## src/rtl/dpm_port_arbiter_pkg.sv

```systemverilog
// Shared types and widths for the dual-port memory arbiter slice.
// Request fields mirror the 64K x 32 word memory's port widths.
package dpm_arb_pkg;

   localparam int DPM_ADDR_W  = 16;
   localparam int DPM_DATA_W  = 32;
   localparam int DPM_BMASK_W = 4;

   typedef struct packed {
      logic [DPM_ADDR_W-1:0]  addr;
      logic                   we;
      logic [DPM_DATA_W-1:0]  wdata;
      logic [DPM_BMASK_W-1:0] bmask;
   } dpm_req_t;

   typedef enum logic {
      PORT_A = 1'b0,
      PORT_B = 1'b1
   } dpm_port_e;

   // Same-word access where at least one side writes must not share a cycle.
   function automatic logic dpm_is_hazard(input dpm_req_t a, input dpm_req_t b);
      return (a.addr == b.addr) && (a.we || b.we);
   endfunction

endpackage

```

## src/rtl/dpm_port_arbiter_if.sv

```systemverilog
// Requester-side handshake bundle: N request lanes plus their response strobes.
interface dpm_port_arbiter_if #(
   parameter int N      = 4,
   parameter int ADDR_W = 16
) ();
   import dpm_arb_pkg::*;

   logic [N-1:0]                  req_valid;
   logic [N-1:0][ADDR_W-1:0]      req_addr;
   logic [N-1:0]                  req_we;
   logic [N-1:0][DPM_DATA_W-1:0]  req_wdata;
   logic [N-1:0][DPM_BMASK_W-1:0] req_bmask;
   logic [N-1:0]                  req_ready;
   logic [N-1:0]                  rsp_valid;
   logic [N-1:0][DPM_DATA_W-1:0]  rsp_rdata;

   modport master (
      output req_valid, req_addr, req_we, req_wdata, req_bmask,
      input  req_ready, rsp_valid, rsp_rdata
   );

   modport slave (
      input  req_valid, req_addr, req_we, req_wdata, req_bmask,
      output req_ready, rsp_valid, rsp_rdata
   );

endinterface

```

## src/rtl/dpm_port_arbiter_rr_pick2.sv

```systemverilog
// Round-robin picker: finds the first two set bits of a valid vector,
// scanning upward from the pointer and wrapping modulo N.
module dpm_rr_pick2 #(
   parameter  int N     = 4,
   localparam int PTR_W = $clog2(N)
) (
   input  logic [N-1:0]     i_valid,
   input  logic [PTR_W-1:0] i_ptr,
   output logic [PTR_W-1:0] o_first_idx,
   output logic             o_first_found,
   output logic [PTR_W-1:0] o_second_idx,
   output logic             o_second_found
);

   int               pos;
   logic [PTR_W-1:0] cand;

   always_comb begin
      o_first_idx    = '0;
      o_first_found  = 1'b0;
      o_second_idx   = '0;
      o_second_found = 1'b0;
      pos            = 0;
      cand           = '0;
      for (int k = 0; k < N; k++) begin
         pos = int'(i_ptr) + k;
         if (pos >= N) pos = pos - N;
         cand = PTR_W'(pos);
         if (i_valid[cand]) begin
            if (!o_first_found) begin
               o_first_found = 1'b1;
               o_first_idx   = cand;
            end else if (!o_second_found) begin
               o_second_found = 1'b1;
               o_second_idx   = cand;
            end
         end
      end
   end

endmodule

```

## src/rtl/dpm_port_arbiter.sv

```systemverilog
// Shares ports A/B of the dual-port word memory among N requesters with
// round-robin grants, same-word write hazard blocking and 1-cycle responses.
module dpm_port_arbiter
   import dpm_arb_pkg::*;
#(
   parameter  int N      = 4,
   parameter  int ADDR_W = DPM_ADDR_W,
   localparam int PTR_W  = $clog2(N)
) (
   input  logic                   i_clk,
   input  logic                   i_reset,
   dpm_port_arbiter_if.slave      req_if,
   output logic [ADDR_W-1:0]      o_mem_addr_a,
   output logic [ADDR_W-1:0]      o_mem_addr_b,
   output logic [DPM_DATA_W-1:0]  o_mem_wdata_a,
   output logic [DPM_DATA_W-1:0]  o_mem_wdata_b,
   output logic [DPM_BMASK_W-1:0] o_mem_bmask_a,
   output logic [DPM_BMASK_W-1:0] o_mem_bmask_b,
   output logic                   o_mem_wren_a,
   output logic                   o_mem_wren_b,
   input  logic [DPM_DATA_W-1:0]  i_mem_rdata_a,
   input  logic [DPM_DATA_W-1:0]  i_mem_rdata_b
);

   dpm_req_t                     req [N];
   logic [PTR_W-1:0]             rr_ptr;
   logic [PTR_W-1:0]             first_idx, second_idx, last_idx, next_ptr;
   logic                         first_found, second_found;
   logic                         hazard, grant_a, grant_b;
   logic [N-1:0]                 ready;
   dpm_port_e                    lane_port [N];
   logic [N-1:0]                 rsp_valid_q;
   logic [N-1:0][DPM_DATA_W-1:0] rsp_rdata_q;

   always_comb begin
      for (int i = 0; i < N; i++) begin
         req[i].addr  = DPM_ADDR_W'(req_if.req_addr[i]);
         req[i].we    = req_if.req_we[i];
         req[i].wdata = req_if.req_wdata[i];
         req[i].bmask = req_if.req_bmask[i];
      end
   end

   dpm_rr_pick2 #(.N(N)) u_pick (
      .i_valid        (req_if.req_valid),
      .i_ptr          (rr_ptr),
      .o_first_idx    (first_idx),
      .o_first_found  (first_found),
      .o_second_idx   (second_idx),
      .o_second_found (second_found)
   );

   // A suppressed port-B candidate ends the scan; it simply stays pending.
   always_comb begin
      hazard  = second_found && dpm_is_hazard(req[first_idx], req[second_idx]);
      grant_a = first_found && !i_reset;
      grant_b = grant_a && second_found && !hazard;

      ready = '0;
      if (grant_a) ready[first_idx]  = 1'b1;
      if (grant_b) ready[second_idx] = 1'b1;

      last_idx = grant_b ? second_idx : first_idx;
      next_ptr = (int'(last_idx) == N - 1) ? '0 : last_idx + 1'b1;

      for (int i = 0; i < N; i++) begin
         lane_port[i] = (grant_b && second_idx == PTR_W'(i)) ? PORT_B : PORT_A;
      end
   end

   always_comb begin
      o_mem_addr_a  = '0;
      o_mem_wdata_a = '0;
      o_mem_bmask_a = '0;
      o_mem_wren_a  = 1'b0;
      o_mem_addr_b  = '0;
      o_mem_wdata_b = '0;
      o_mem_bmask_b = '0;
      o_mem_wren_b  = 1'b0;
      if (grant_a) begin
         o_mem_addr_a  = ADDR_W'(req[first_idx].addr);
         o_mem_wdata_a = req[first_idx].wdata;
         o_mem_bmask_a = req[first_idx].bmask;
         o_mem_wren_a  = req[first_idx].we;
      end
      if (grant_b) begin
         o_mem_addr_b  = ADDR_W'(req[second_idx].addr);
         o_mem_wdata_b = req[second_idx].wdata;
         o_mem_bmask_b = req[second_idx].bmask;
         o_mem_wren_b  = req[second_idx].we;
      end
   end

   // Read data is captured in the grant cycle, so it reflects pre-write contents.
   always_ff @(posedge i_clk) begin
      if (i_reset) begin
         rr_ptr      <= '0;
         rsp_valid_q <= '0;
         rsp_rdata_q <= '0;
      end else begin
         if (grant_a) rr_ptr <= next_ptr;
         rsp_valid_q <= ready;
         for (int i = 0; i < N; i++) begin
            if (ready[i]) begin
               if (req[i].we)                   rsp_rdata_q[i] <= '0;
               else if (lane_port[i] == PORT_A) rsp_rdata_q[i] <= i_mem_rdata_a;
               else                             rsp_rdata_q[i] <= i_mem_rdata_b;
            end
         end
      end
   end

   assign req_if.req_ready = ready;
   assign req_if.rsp_valid = rsp_valid_q;
   assign req_if.rsp_rdata = rsp_rdata_q;

endmodule

```

## src/flat_wrapper.sv

```systemverilog
// flat-port wrapper written by rule: the top's interface ports become plain ports
module dpm_port_arbiter_flat import dpm_arb_pkg::*;
#(
   parameter  int N      = 4,
   parameter  int ADDR_W = DPM_ADDR_W,
   localparam int PTR_W  = $clog2(N)
)
  (i_clk, i_reset, o_mem_addr_a, o_mem_addr_b, o_mem_wdata_a, o_mem_wdata_b, o_mem_bmask_a, o_mem_bmask_b, o_mem_wren_a, o_mem_wren_b, i_mem_rdata_a, i_mem_rdata_b, req_if_req_valid, req_if_req_addr, req_if_req_we, req_if_req_wdata, req_if_req_bmask, req_if_req_ready, req_if_rsp_valid, req_if_rsp_rdata);
  dpm_port_arbiter_if #(.N(N), .ADDR_W(ADDR_W)) req_if_i ();
  input  logic i_clk;
  input  logic i_reset;
  output logic [ADDR_W-1:0] o_mem_addr_a;
  output logic [ADDR_W-1:0] o_mem_addr_b;
  output logic [DPM_DATA_W-1:0] o_mem_wdata_a;
  output logic [DPM_DATA_W-1:0] o_mem_wdata_b;
  output logic [DPM_BMASK_W-1:0] o_mem_bmask_a;
  output logic [DPM_BMASK_W-1:0] o_mem_bmask_b;
  output logic o_mem_wren_a;
  output logic o_mem_wren_b;
  input  logic [DPM_DATA_W-1:0] i_mem_rdata_a;
  input  logic [DPM_DATA_W-1:0] i_mem_rdata_b;
  input wire logic [$bits(req_if_i.req_valid)-1:0] req_if_req_valid;
  input wire logic [$bits(req_if_i.req_addr)-1:0] req_if_req_addr;
  input wire logic [$bits(req_if_i.req_we)-1:0] req_if_req_we;
  input wire logic [$bits(req_if_i.req_wdata)-1:0] req_if_req_wdata;
  input wire logic [$bits(req_if_i.req_bmask)-1:0] req_if_req_bmask;
  output wire logic [$bits(req_if_i.req_ready)-1:0] req_if_req_ready;
  output wire logic [$bits(req_if_i.rsp_valid)-1:0] req_if_rsp_valid;
  output wire logic [$bits(req_if_i.rsp_rdata)-1:0] req_if_rsp_rdata;
  assign req_if_i.req_valid = req_if_req_valid;
  assign req_if_i.req_addr = req_if_req_addr;
  assign req_if_i.req_we = req_if_req_we;
  assign req_if_i.req_wdata = req_if_req_wdata;
  assign req_if_i.req_bmask = req_if_req_bmask;
  assign req_if_req_ready = req_if_i.req_ready;
  assign req_if_rsp_valid = req_if_i.rsp_valid;
  assign req_if_rsp_rdata = req_if_i.rsp_rdata;
  dpm_port_arbiter #(.N(N), .ADDR_W(ADDR_W)) u_core (.i_clk(i_clk), .i_reset(i_reset), .req_if(req_if_i), .o_mem_addr_a(o_mem_addr_a), .o_mem_addr_b(o_mem_addr_b), .o_mem_wdata_a(o_mem_wdata_a), .o_mem_wdata_b(o_mem_wdata_b), .o_mem_bmask_a(o_mem_bmask_a), .o_mem_bmask_b(o_mem_bmask_b), .o_mem_wren_a(o_mem_wren_a), .o_mem_wren_b(o_mem_wren_b), .i_mem_rdata_a(i_mem_rdata_a), .i_mem_rdata_b(i_mem_rdata_b));
endmodule
```

## config.mk

```make
export PLATFORM = ihp-sg13g2
export DESIGN_NAME = dpm_port_arbiter_flat
export DESIGN_NICKNAME = d
export VERILOG_FILES = /design/src/rtl/dpm_port_arbiter_pkg.sv /design/src/rtl/dpm_port_arbiter_if.sv /design/src/rtl/dpm_port_arbiter_rr_pick2.sv /design/src/rtl/dpm_port_arbiter.sv /design/src/flat_wrapper.sv
export SDC_FILE = /design/constraint.sdc
export NUM_CORES = 1
export LEC_CHECK = 0
export BUFFER_PORTS_ARGS = -buffer_cell sg13g2_buf_2
export CORE_UTILIZATION = 38
export DETAILED_ROUTE_END_ITERATION = 12
export PLACE_DENSITY = 0.65
export SETUP_SLACK_MARGIN = 0.3
export SYNTH_ARGS = -nofsm -noshare
export SYNTH_HDL_FRONTEND = slang
export SYNTH_HIERARCHICAL = 1
export SYNTH_SLANG_ARGS = --single-unit
```

## constraint.sdc

```tcl
create_clock -name i_clk -period 2.5 [get_ports i_clk]
set_clock_uncertainty 0.2 [all_clocks]
set_input_delay 0.25 -clock i_clk [delete_from_list [all_inputs] [get_ports i_clk]]
set_output_delay 0.25 -clock i_clk [all_outputs]
set_load 0.005 [all_outputs]
```

==> out/qor.csv, run 1 <==
metric;value;unit
status;complete, but fails checks;
failing checks;max-fanout violations, negative setup slack;
Critical Path AT;2520;ps
most common cell after layout, fill and taps aside;buf_2;
sequential area share after synthesis;33.3;%
Vias;11700;
FF-to-FF End;u_core/req_if.rsp_rdata[89];
Chip Height;263;um
n_diodes;0;
post-route cell area;30500;um^2
Metal3 wire length;33700;um
die area;69000;um^2
Final Hold Viols;0;
initial antenna violation count;0;
CTS H-tree depth;5;
gpl congestion;0.779;
fillers;2640;
tap cells;0;
io pins;524;
Initial Utilization;38.9;%
Setup TNS;-46070;ps
root buf cell;buf_8;
starting DRC count in detailed routing;673;
Yosys Warn Count;5;
Core ar.;50600;um^2
Post-Syn Area per Cell;18.0;um^2
R2R Path Start;u_core/rr_ptr[1];
DR DRC count;0;
Num CTS Buffers;49;
pin count of the biggest net entering global routing;17;
total clock sinks;134;
PnR worst setup slack;-475;ps
Slew headroom;71.3;%
power consumption;10000;uW
number of global-route vias before repair;12200;
Clock Pin Slew Worst Setup and Hold Paths;20;ps
leakage power;1.53;uW
routed len/inst;35.6;um
Worst EP required;2050;ps
synthesized cell area;19700;um^2
Crit Path Class;reg2out;
Hold Crit Class;in2reg;
CTS tree;done;
max-fanout violation count;1;
final setup vio count;188;
Fmax;0.336;GHz
total track usage;13.3;%
Cell variety after synth;32;
RSZ-0062 raised after global routing;yes;
area delta synth->final;54.6;%
end point of the worst hold path;u_core/req_if.rsp_rdata[25];
crit share post-route;119;%
reg2reg path depth;17;
Top Metal Used;Metal5;
Post-Syn Instances;1095;
Max-Cap Viols;0;
row count;59;
Clk Latency, worst-skew pair;360;ps
commonest cells after routing, fill and taps aside;558 x buf_2, 184 x and2_1, 158 x inv_1;
startpoint types;register;
Final Hold Slack;25.4;ps
worst reg-to-reg setup slack;-220;ps
flops & latches, synth;134;
worst slew pin tran;720;ps
HPWL after DPL;59400;um
die width;263;um
DP Area;26400;um^2
worst-path fanout max;8;
PD cells;329;nW/um^2
share of layout cells above drive strength 1;34.5;%
DR pass1 iterations;4;
min-delay src;i_mem_rdata_a[25];
total gr overflow;0;
first-pass GRT wire length;102000;um
WL Metal2;36100;um
Final min period;2970;ps
clock buffer depth;3;
drt total wl;72500;um
Hold Path Stages;4;
Final #Nets;2313;
drt via density;5.76;
Metal4 wire length;2610;um
Synth Flop Type;dfrbpq_1;
Peak VDD IR;12.9;mV
Port Buffers;523;
Slew Viols, Final;0;
Final ANT Viol Nets;0;
Worst Setup End Kind;output port;
## worst max path at each step
stage / startpoint / endpoint / slack (ps) / cells after the start
floorplan: req_if_req_valid[0] / req_if_req_ready[0] / 50 / 17
global placement: req_if_req_valid[1] / o_mem_wdata_b[11] / -260 / 17
global route: u_core/rr_ptr[1] / req_if_req_ready[0] / -630 / 16
CTS: u_core/rr_ptr[1] / req_if_req_ready[0] / -460 / 16
finish: u_core/rr_ptr[1] / o_mem_wdata_b[17] / -470 / 17
detailed placement: req_if_req_valid[1] / o_mem_wdata_b[21] / -320 / 16
## routing by layer
layer	GRT usage, %	vias up
Metal1	-	5810
Metal2	31.2	5551
Metal5	0.0451	-
Metal4	0.724	4
Metal3	22.2	356
## cells in the mapped netlist (all sizes together) (10+ instances only)
master | number | area share, %
nor2 | 28 | 1.0
inv | 153 | 4.2
nand2 | 10 | 0.37
buf | 100 | 6.6
and2 | 185 | 8.5
xnor2 | 15 | 1.1
dfrbpq | 134 | 33
nor2b | 43 | 2.0
o21ai | 18 | 0.83
a22oi | 129 | 7.1
mux4 | 106 | 21
mux2 | 131 | 12
## cell type report
cell class	count	area, um^2	share of cell area, %
Sequential cell	134	6570	21.6
Tie cell	134	973	3.19
Timing Repair Buffer	852	9510	31.2
Clock inverter	6	32.7	0.107
Clock buffer	49	1500	4.94
Multi-Input combinational cell	707	11000	36.2
Inverter	153	835	2.74
## flip-flops by register name (all words and copies together) (netlist names)
name and count:
u_core/rr_ptr 2, u_core/req_if.rsp_rdata 128, u_core/req_if.rsp_valid 4
## logic make-up after synthesis
logic type | count (synthesis) | synth area share, %
buffers and inverters | 253 | 10.8
AOI/OAI and AO/OA | 158 | 8.51
muxes | 237 | 32.6
and+or+nand+nor | 294 | 13.4
DFF | 134 | 33.3
other | 1 | 0.0368
xor gates and xnor gates | 18 | 1.33
## metrics by stage
stage	instances	utilization [%]	setup slack (ps)
after floorplan	1228	-	48.1
after global placement	1875	52.1	-259
after detailed placement	1875	52.1	-320
after CTS	2016	59.2	-461
after global routing	2035	60.2	-635
final	2035	60.2	-475
## power by group
| group | switching (uW) | internal [uW] |
|---|---|---|
| clock network | 855 | 1900 |
| logic | 1560 | 2480 |
| registers | 76.0 | 3140 |
## critical path, cell delays in order (launching register included)
cell      delay, ps
dfrbpq_2        230
buf_1            90
o21ai_1          70
nor2b_1          90
o21ai_1          90
and4_2          220
buf_8           100
buf_8            80
mux4_1          170
xnor2_1         120
nand4_1         150
nor4_2          160
a21o_2          210
buf_8           100
buf_8            80
buf_16           70
nor2b_1          30
buf_2            90
## timing repair
item / 4_1_cts / 5_1_grt
hold buffers: 64 / 0
gates cloned: 0 / 0
endpoints found under the setup margin: 237 / 242
pin swaps: 12 / 10
gates resized for setup: 92 / 28
setup buffers: 22 / 19
endpoints found under the hold margin: 129 / 0
(Power assumes the default switching activity.)
==> inputs of run 2 (changes only) <==
--- a/config.mk
+++ b/config.mk
@@ -10,6 +10,7 @@
 export DETAILED_ROUTE_END_ITERATION = 12
 export PLACE_DENSITY = 0.65
 export SETUP_SLACK_MARGIN = 0.3
+export SKIP_LAST_GASP = 1
 export SYNTH_ARGS = -nofsm -noshare
 export SYNTH_HDL_FRONTEND = slang
 export SYNTH_HIERARCHICAL = 1
==> run 2 against run 1 <==
Against the previous run: the flow still finishes with violations (max-fanout violations, negative setup slack); critical endpoint unchanged; largest cell class unchanged; count of clock-buffer cells in the layout is the same; non-clock buffer count up 2; first-iteration DRC count is 5.6% higher.
==> out/qor.csv, run 2 (synthesized netlist as in run 1, its figures left out) <==
metric;value;unit;change
Final ANT Viol Nets;0;;unchanged
pre-CTS worst setup slack;-320;ps;unchanged
Core ar.;50600;um^2;unchanged
total track usage;13.3;%;about the same
FF-to-FF End;u_core/req_if.rsp_rdata[74];;
die width;263;um;unchanged
starting DRC count in detailed routing;711;;+5.6%
Setup TNS;-45180;ps;+897 ps
area delta synth->final;54.0;%;
CP Capture Point;o_mem_wdata_b[17];;
total gr overflow;0;;unchanged
crit share post-route;119;%;+0.23 points
Final Hold Slack;23.7;ps;-1.71 ps
Max-Cap Viols;0;;unchanged
final setup vio count;187;;-0.53%
fin util;59.9;%;-0.21 points
DR DRC count;0;;unchanged
total clock sinks;134;;unchanged
startpoint types;register;;
worst-path fanout max;8;;unchanged
Critical Path AT;2530;ps;about the same
drt via density;5.76;;about the same
initial antenna violation count;0;;unchanged
worst slew pin tran;737;ps;+16.5 ps
share of layout cells above drive strength 1;34.5;%;about the same
Final min period;2980;ps;+5.85 ps
Largest register FFs;128;;unchanged
Clk Latency, worst-skew pair;360;ps;about the same
max-fanout violation count;1;;unchanged
Worst EP required;2050;ps;about the same
pin count of the biggest net entering global routing;17;;unchanged
Clock Pin Slew Worst Setup and Hold Paths;20;ps;about the same
first-pass GRT wire length;102000;um;about the same
power consumption;10000;uW;-0.21%
root buf cell;buf_8;;
CTS tree;done;;
number of global-route vias before repair;12200;;-0.074%
reg2reg path depth;17;;unchanged
PnR worst setup slack;-481;ps;-5.85 ps
commonest cells after routing, fill and taps aside;559 x buf_2, 184 x and2_1, 158 x inv_1;;
RSZ-0062 raised after global routing;yes;;
most common cell after layout, fill and taps aside;buf_2;;
Initial Utilization;38.9;%;unchanged
Fmax;0.335;GHz;-0.20%
tap cells;0;;unchanged
CTS H-tree depth;5;;unchanged
Slew Viols, Final;0;;unchanged
Hold Crit Class;in2reg;;
Crit Path Class;reg2out;;
Final #Nets;2315;;+0.086%
n_diodes;0;;unchanged
Worst Setup SP;u_core/rr_ptr[1];;
PD cells;329;nW/um^2;+0.14%
drt total wl;72600;um;about the same
Worst Setup End Kind;output port;;
row count;59;;unchanged
R2R Path Start;u_core/rr_ptr[1];;
clock buffer depth;3;;unchanged
io pins;524;;unchanged
routed len/inst;35.6;um;about the same
Slew headroom;70.6;%;-0.66 points
Chip Height;263;um;unchanged
DR pass1 iterations;5;;+1
status;complete, but fails checks;;
HPWL after DPL;59400;um;unchanged
Vias;11700;;+0.085%
Final Hold Viols;0;;unchanged
worst reg-to-reg setup slack;-230;ps;about the same
leakage power;1.53;uW;+0.17%
die area;69000;um^2;unchanged
Peak VDD IR;12.9;mV;about the same
fillers;2648;;+0.30%
failing checks;max-fanout violations, negative setup slack;;
Port Buffers;523;;unchanged
gpl congestion;0.779;;unchanged
Num CTS Buffers;49;;unchanged
run 2: how the worst min path moves through the flow:
stage	start	to	slack, ps	depth (start not counted)
CTS	i_mem_rdata_a[25]	u_core/req_if.rsp_rdata[57]	4	4
global placement	u_core/rr_ptr[0]	u_core/rr_ptr[0]	200	3
floorplan	u_core/rr_ptr[1]	u_core/rr_ptr[1]	90	2
detailed placement	u_core/rr_ptr[0]	u_core/rr_ptr[0]	200	3
global route	i_mem_rdata_a[25]	u_core/req_if.rsp_rdata[57]	20	4
finish	i_mem_rdata_a[25]	u_core/req_if.rsp_rdata[25]	20	4
run 2: routing by layer:
metal | vias up | GRT usage (%) | share of wire [%] | routed length, um
Metal5 | - | 0.0451 | 0.12 | 89
Metal4 | 4 | 0.655 | 3.4 | 2450
Metal3 | 352 | 22.2 | 46 | 33700
Metal2 | 5554 | 31.2 | 50 | 36300
Metal1 | 5821 | - | - | -
run 2: per-stage QoR:
stage               cell area [um^2]  instances
global placement               26400       1875
CTS                            29900       2016
detailed placement             26400       1875
global route                   30400       2037
floorplan                      20800       1228
finish                         30400       2037
run 2: layout make-up:
| cell class | instances | area [um^2] | share of cell area (%) |
|---|---|---|---|
| multi-input combinational | 707 | 11000 | 36.4 |
| timing repair buffer | 854 | 9400 | 31.0 |
| sequential | 134 | 6570 | 21.6 |
| clock buffer | 49 | 1500 | 4.96 |
| tie | 134 | 973 | 3.20 |
| inverter | 153 | 835 | 2.75 |
| clock inverter | 6 | 32.7 | 0.108 |
run 2: report_power, final:
group | switching [uW] | internal, uW
sequential | 76.0 | 3140
combinational | 1560 | 2460
clock | 854 | 1900
total | 2490 | 7510
run 2: critical path, cell delays in order (launching register included):
cell and delay [ps]:
dfrbpq_2 230, buf_1 90, o21ai_1 70, nor2b_1 90
o21ai_1 90, and4_2 220, buf_8 100, buf_8 80
mux4_1 170, xnor2_1 120, nand4_1 150, nor4_2 160
a21o_2 200, buf_2 110, buf_8 90, buf_16 80
nor2b_1 30, buf_2 90
run 2: timing repair:
action,in CTS,in global routing
hold buffers,64,0
gates cloned,0,0
pin swaps,12,10
gates resized for setup,81,32
setup buffers,22,21
endpoints found under the setup margin,237,242
hold endpoints to repair,129,0
==> inputs of run 3 (changes only) <==
--- a/config.mk
+++ b/config.mk
@@ -9,7 +9,7 @@
 export CORE_UTILIZATION = 38
 export DETAILED_ROUTE_END_ITERATION = 12
 export PLACE_DENSITY = 0.65
-export SETUP_SLACK_MARGIN = 0.3
+export SETUP_SLACK_MARGIN = 0.4
 export SKIP_LAST_GASP = 1
 export SYNTH_ARGS = -nofsm -noshare
 export SYNTH_HDL_FRONTEND = slang
==> run 3 against run 2 <==
Against the previous run: the flow still finishes with violations (max-fanout violations, negative setup slack); combinational power increased by 4%; global-route usage down 0.86 points; register-to-register slack about the same; design area up 2.1%; worst hold slack improved by 1.2 ps; first-iteration DRC count grew 3.1%; maximum frequency decreased by 0.34%; routed wire length shrank 5.6%; die area stayed put; critical path type unchanged.
==> out/qor.csv, run 3 (synthesized netlist as in run 1, its figures left out) <==
metric;value;unit;change
status;complete, but fails checks;;
failing checks;max-fanout violations, negative setup slack;;
DR pass1 iterations;5;;unchanged
n_diodes;0;;unchanged
Max-Cap Viols;0;;unchanged
Num CTS Buffers;49;;unchanged
Switching Share;24.4;%;-0.53 points
total gr overflow;0;;unchanged
area delta synth->final;57.3;%;
Largest register FFs;128;;unchanged
Core ar.;50600;um^2;unchanged
initial antenna violation count;0;;unchanged
slowest CP cell;mux4_1;;
drt total wl;68500;um;-5.6%
Vias;11600;;-1.4%
number of global-route vias before repair;12000;;-1.4%
Slew headroom;81.4;%;+11 points
clock buffer depth;3;;unchanged
final setup vio count;190;;+1.6%
die area;69000;um^2;unchanged
worst path cell trace;buf_1 -> inv_2 -> buf_8 -> a21oi_2 -> o21ai_1 -> and4_1 -> buf_8 -> buf_16 -> mux4_1 -> xnor2_1 -> nand4_1 -> nor4_2 -> a21o_2 -> nor3_2 -> buf_8 -> nand2b_1 -> buf_2;;
HPWL after DPL;55400;um;-6.7%
CP max stage delay;240;ps;about the same
total track usage;12.4;%;-0.86 points
Setup TNS;-47440;ps;-2270 ps
Initial Utilization;38.9;%;unchanged
most frequent CP cell;buf_8;;
total clock sinks;134;;unchanged
CTS H-tree depth;5;;unchanged
Chip Height;263;um;unchanged
Worst Setup End Kind;output port;;
GR Layer Usage Metal3;20.4;%;-1.7 points
routed len/inst;33.8;um;-5.2%
Hold Crit Class;in2reg;;
tap cells;0;;unchanged
R2R Path Start;u_core/rr_ptr[1];;
RSZ-0062 raised after global routing;yes;;
CP top delay family;simple AND/OR/NAND/NOR gates;;
die width;263;um;unchanged
gpl congestion;0.644;;-17%
CP Capture Point;req_if_req_ready[1];;
row count;59;;unchanged
Critical Path AT;2540;ps;about the same
crit share post-route;120;%;+0.41 points
Fmax;0.334;GHz;-0.34%
worst-path fanout max;7;;-1
Worst Setup SP;u_core/rr_ptr[1];;
Seq pwr share;31.7;%;-0.5 points
DR DRC count;0;;unchanged
Worst EP required;2050;ps;about the same
PnR worst setup slack;-491;ps;-10.2 ps
commonest cells after routing, fill and taps aside;560 x buf_2, 185 x and2_1, 157 x inv_1;;
max-fanout violation count;1;;unchanged
Final ANT Viol Nets;0;;unchanged
power consumption;10200;uW;+1.6%
Crit Path Class;reg2out;;
CTS tree;done;;
worst slew pin tran;467;ps;-270 ps
Final Hold Viols;0;;unchanged
Port Buffers;523;;unchanged
drt via density;5.70;;-1.0%
share of layout cells above drive strength 1;36.0;%;+1.6 points
starting DRC count in detailed routing;733;;+3.1%
worst reg-to-reg setup slack;-240;ps;about the same
FF-to-FF End;u_core/req_if.rsp_rdata[31];;
fillers;2581;;-2.5%
Slew Viols, Final;0;;unchanged
root buf cell;buf_8;;
reg2reg path depth;19;;+2
io pins;524;;unchanged
first-pass GRT wire length;96200;um;-5.9%
Sw Pwr;2480;uW;-0.57%
leakage power;1.52;uW;-0.79%
PD cells;328;nW/um^2;-0.50%
Peak VDD IR;6.45;mV;-50%
pin count of the biggest net entering global routing;17;;unchanged
Comb pwr share;41.4;%;+1.2 points
Final #Nets;2307;;-0.35%
WP depth;17;;unchanged
Clock Pin Slew Worst Setup and Hold Paths;30;ps;about the same
Clk Latency, worst-skew pair;370;ps;about the same
clock network power share;26.9;%;-0.7 points
Metal2 Use GR;29.8;%;-1.4 points
most used routing layer;Metal2;;
Final min period;2990;ps;+10.2 ps
most common cell after layout, fill and taps aside;buf_2;;
routing usage on Metal4;0.468;%;-0.19 points
startpoint types;register;;
buffers and inverters on the worst path;7;;unchanged
Int Pwr;7680;uW;+2.3%
## run 3: metal layers
metal	up-vias	wire, um
Metal4	2	2650
Metal5	-	1
Metal1	5819	-
Metal3	353	31400
Metal2	5390	34400
## run 3: worst min-delay path by stage
stage / start / to / slack (ps) / depth (start not counted)
after floorplan: u_core/rr_ptr[1] / u_core/rr_ptr[1] / 90 / 2
after global placement: u_core/req_if.rsp_rdata[88] / u_core/req_if.rsp_rdata[88] / 210 / 3
after detailed placement: u_core/req_if.rsp_rdata[12] / u_core/req_if.rsp_rdata[12] / 210 / 3
after CTS: i_mem_rdata_a[4] / u_core/req_if.rsp_rdata[100] / 0.2 / 4
after global routing: i_mem_rdata_a[7] / u_core/req_if.rsp_rdata[7] / 4 / 4
final: i_mem_rdata_a[5] / u_core/req_if.rsp_rdata[37] / 20 / 4
## run 3: stage by stage
stage	worst slack, ps	area [um^2]	hold slack [ps]	util, %	std cells
floorplan	48.1	20800	86.3	-	1228
global placement	-233	26600	209	52.5	1881
detailed placement	-555	26600	207	52.6	1882
CTS	-453	29500	0.208	58.2	2004
global route	-654	31000	3.87	61.2	2029
finish	-491	31000	24.9	61.2	2029
## run 3: layout make-up
class | instances | area, um^2 | area share (%)
clock buffer | 49 | 1500 | 4.85
clock inverter | 6 | 32.7 | 0.105
inverter | 153 | 836 | 2.70
multi-input combinational | 707 | 11100 | 35.8
sequential | 134 | 6570 | 21.2
tie | 134 | 973 | 3.14
timing repair buffer | 846 | 9970 | 32.2
## run 3: worst reg2reg max path, stage by stage, from the launching register on
cell and delay, ps:
dfrbpq_2 210, buf_1 80, inv_2 50, buf_8 80, a21oi_2 30, o21ai_1 100, and4_1 190, buf_8 110
buf_16 80, mux4_1 240, xnor2_1 100, nand4_1 170, nor4_2 170, a21o_2 210, nand3b_1 110, buf_2 90
buf_8 80, buf_16 80, buf_16 80, mux2_1 160
## run 3: power by group through the flow
stage	clock network (uW)	registers, uW	logic [uW]
finish	2740	3220	4200
global placement	0	3240	3540
detailed placement	0	3240	3570
floorplan	0	3210	2400
CTS	2750	3220	3760
global route	2860	3230	4420
## run 3: repair_timing
item | CTS | global route
hold buffers | 59 | 0
cloned | 0 | 0
endpoints found under the setup margin | 244 | 244
endpoints found under the hold margin | 129 | 0
setup buffers | 8 | 25
resized for setup | 46 | 121
pin swaps | 6 | 18
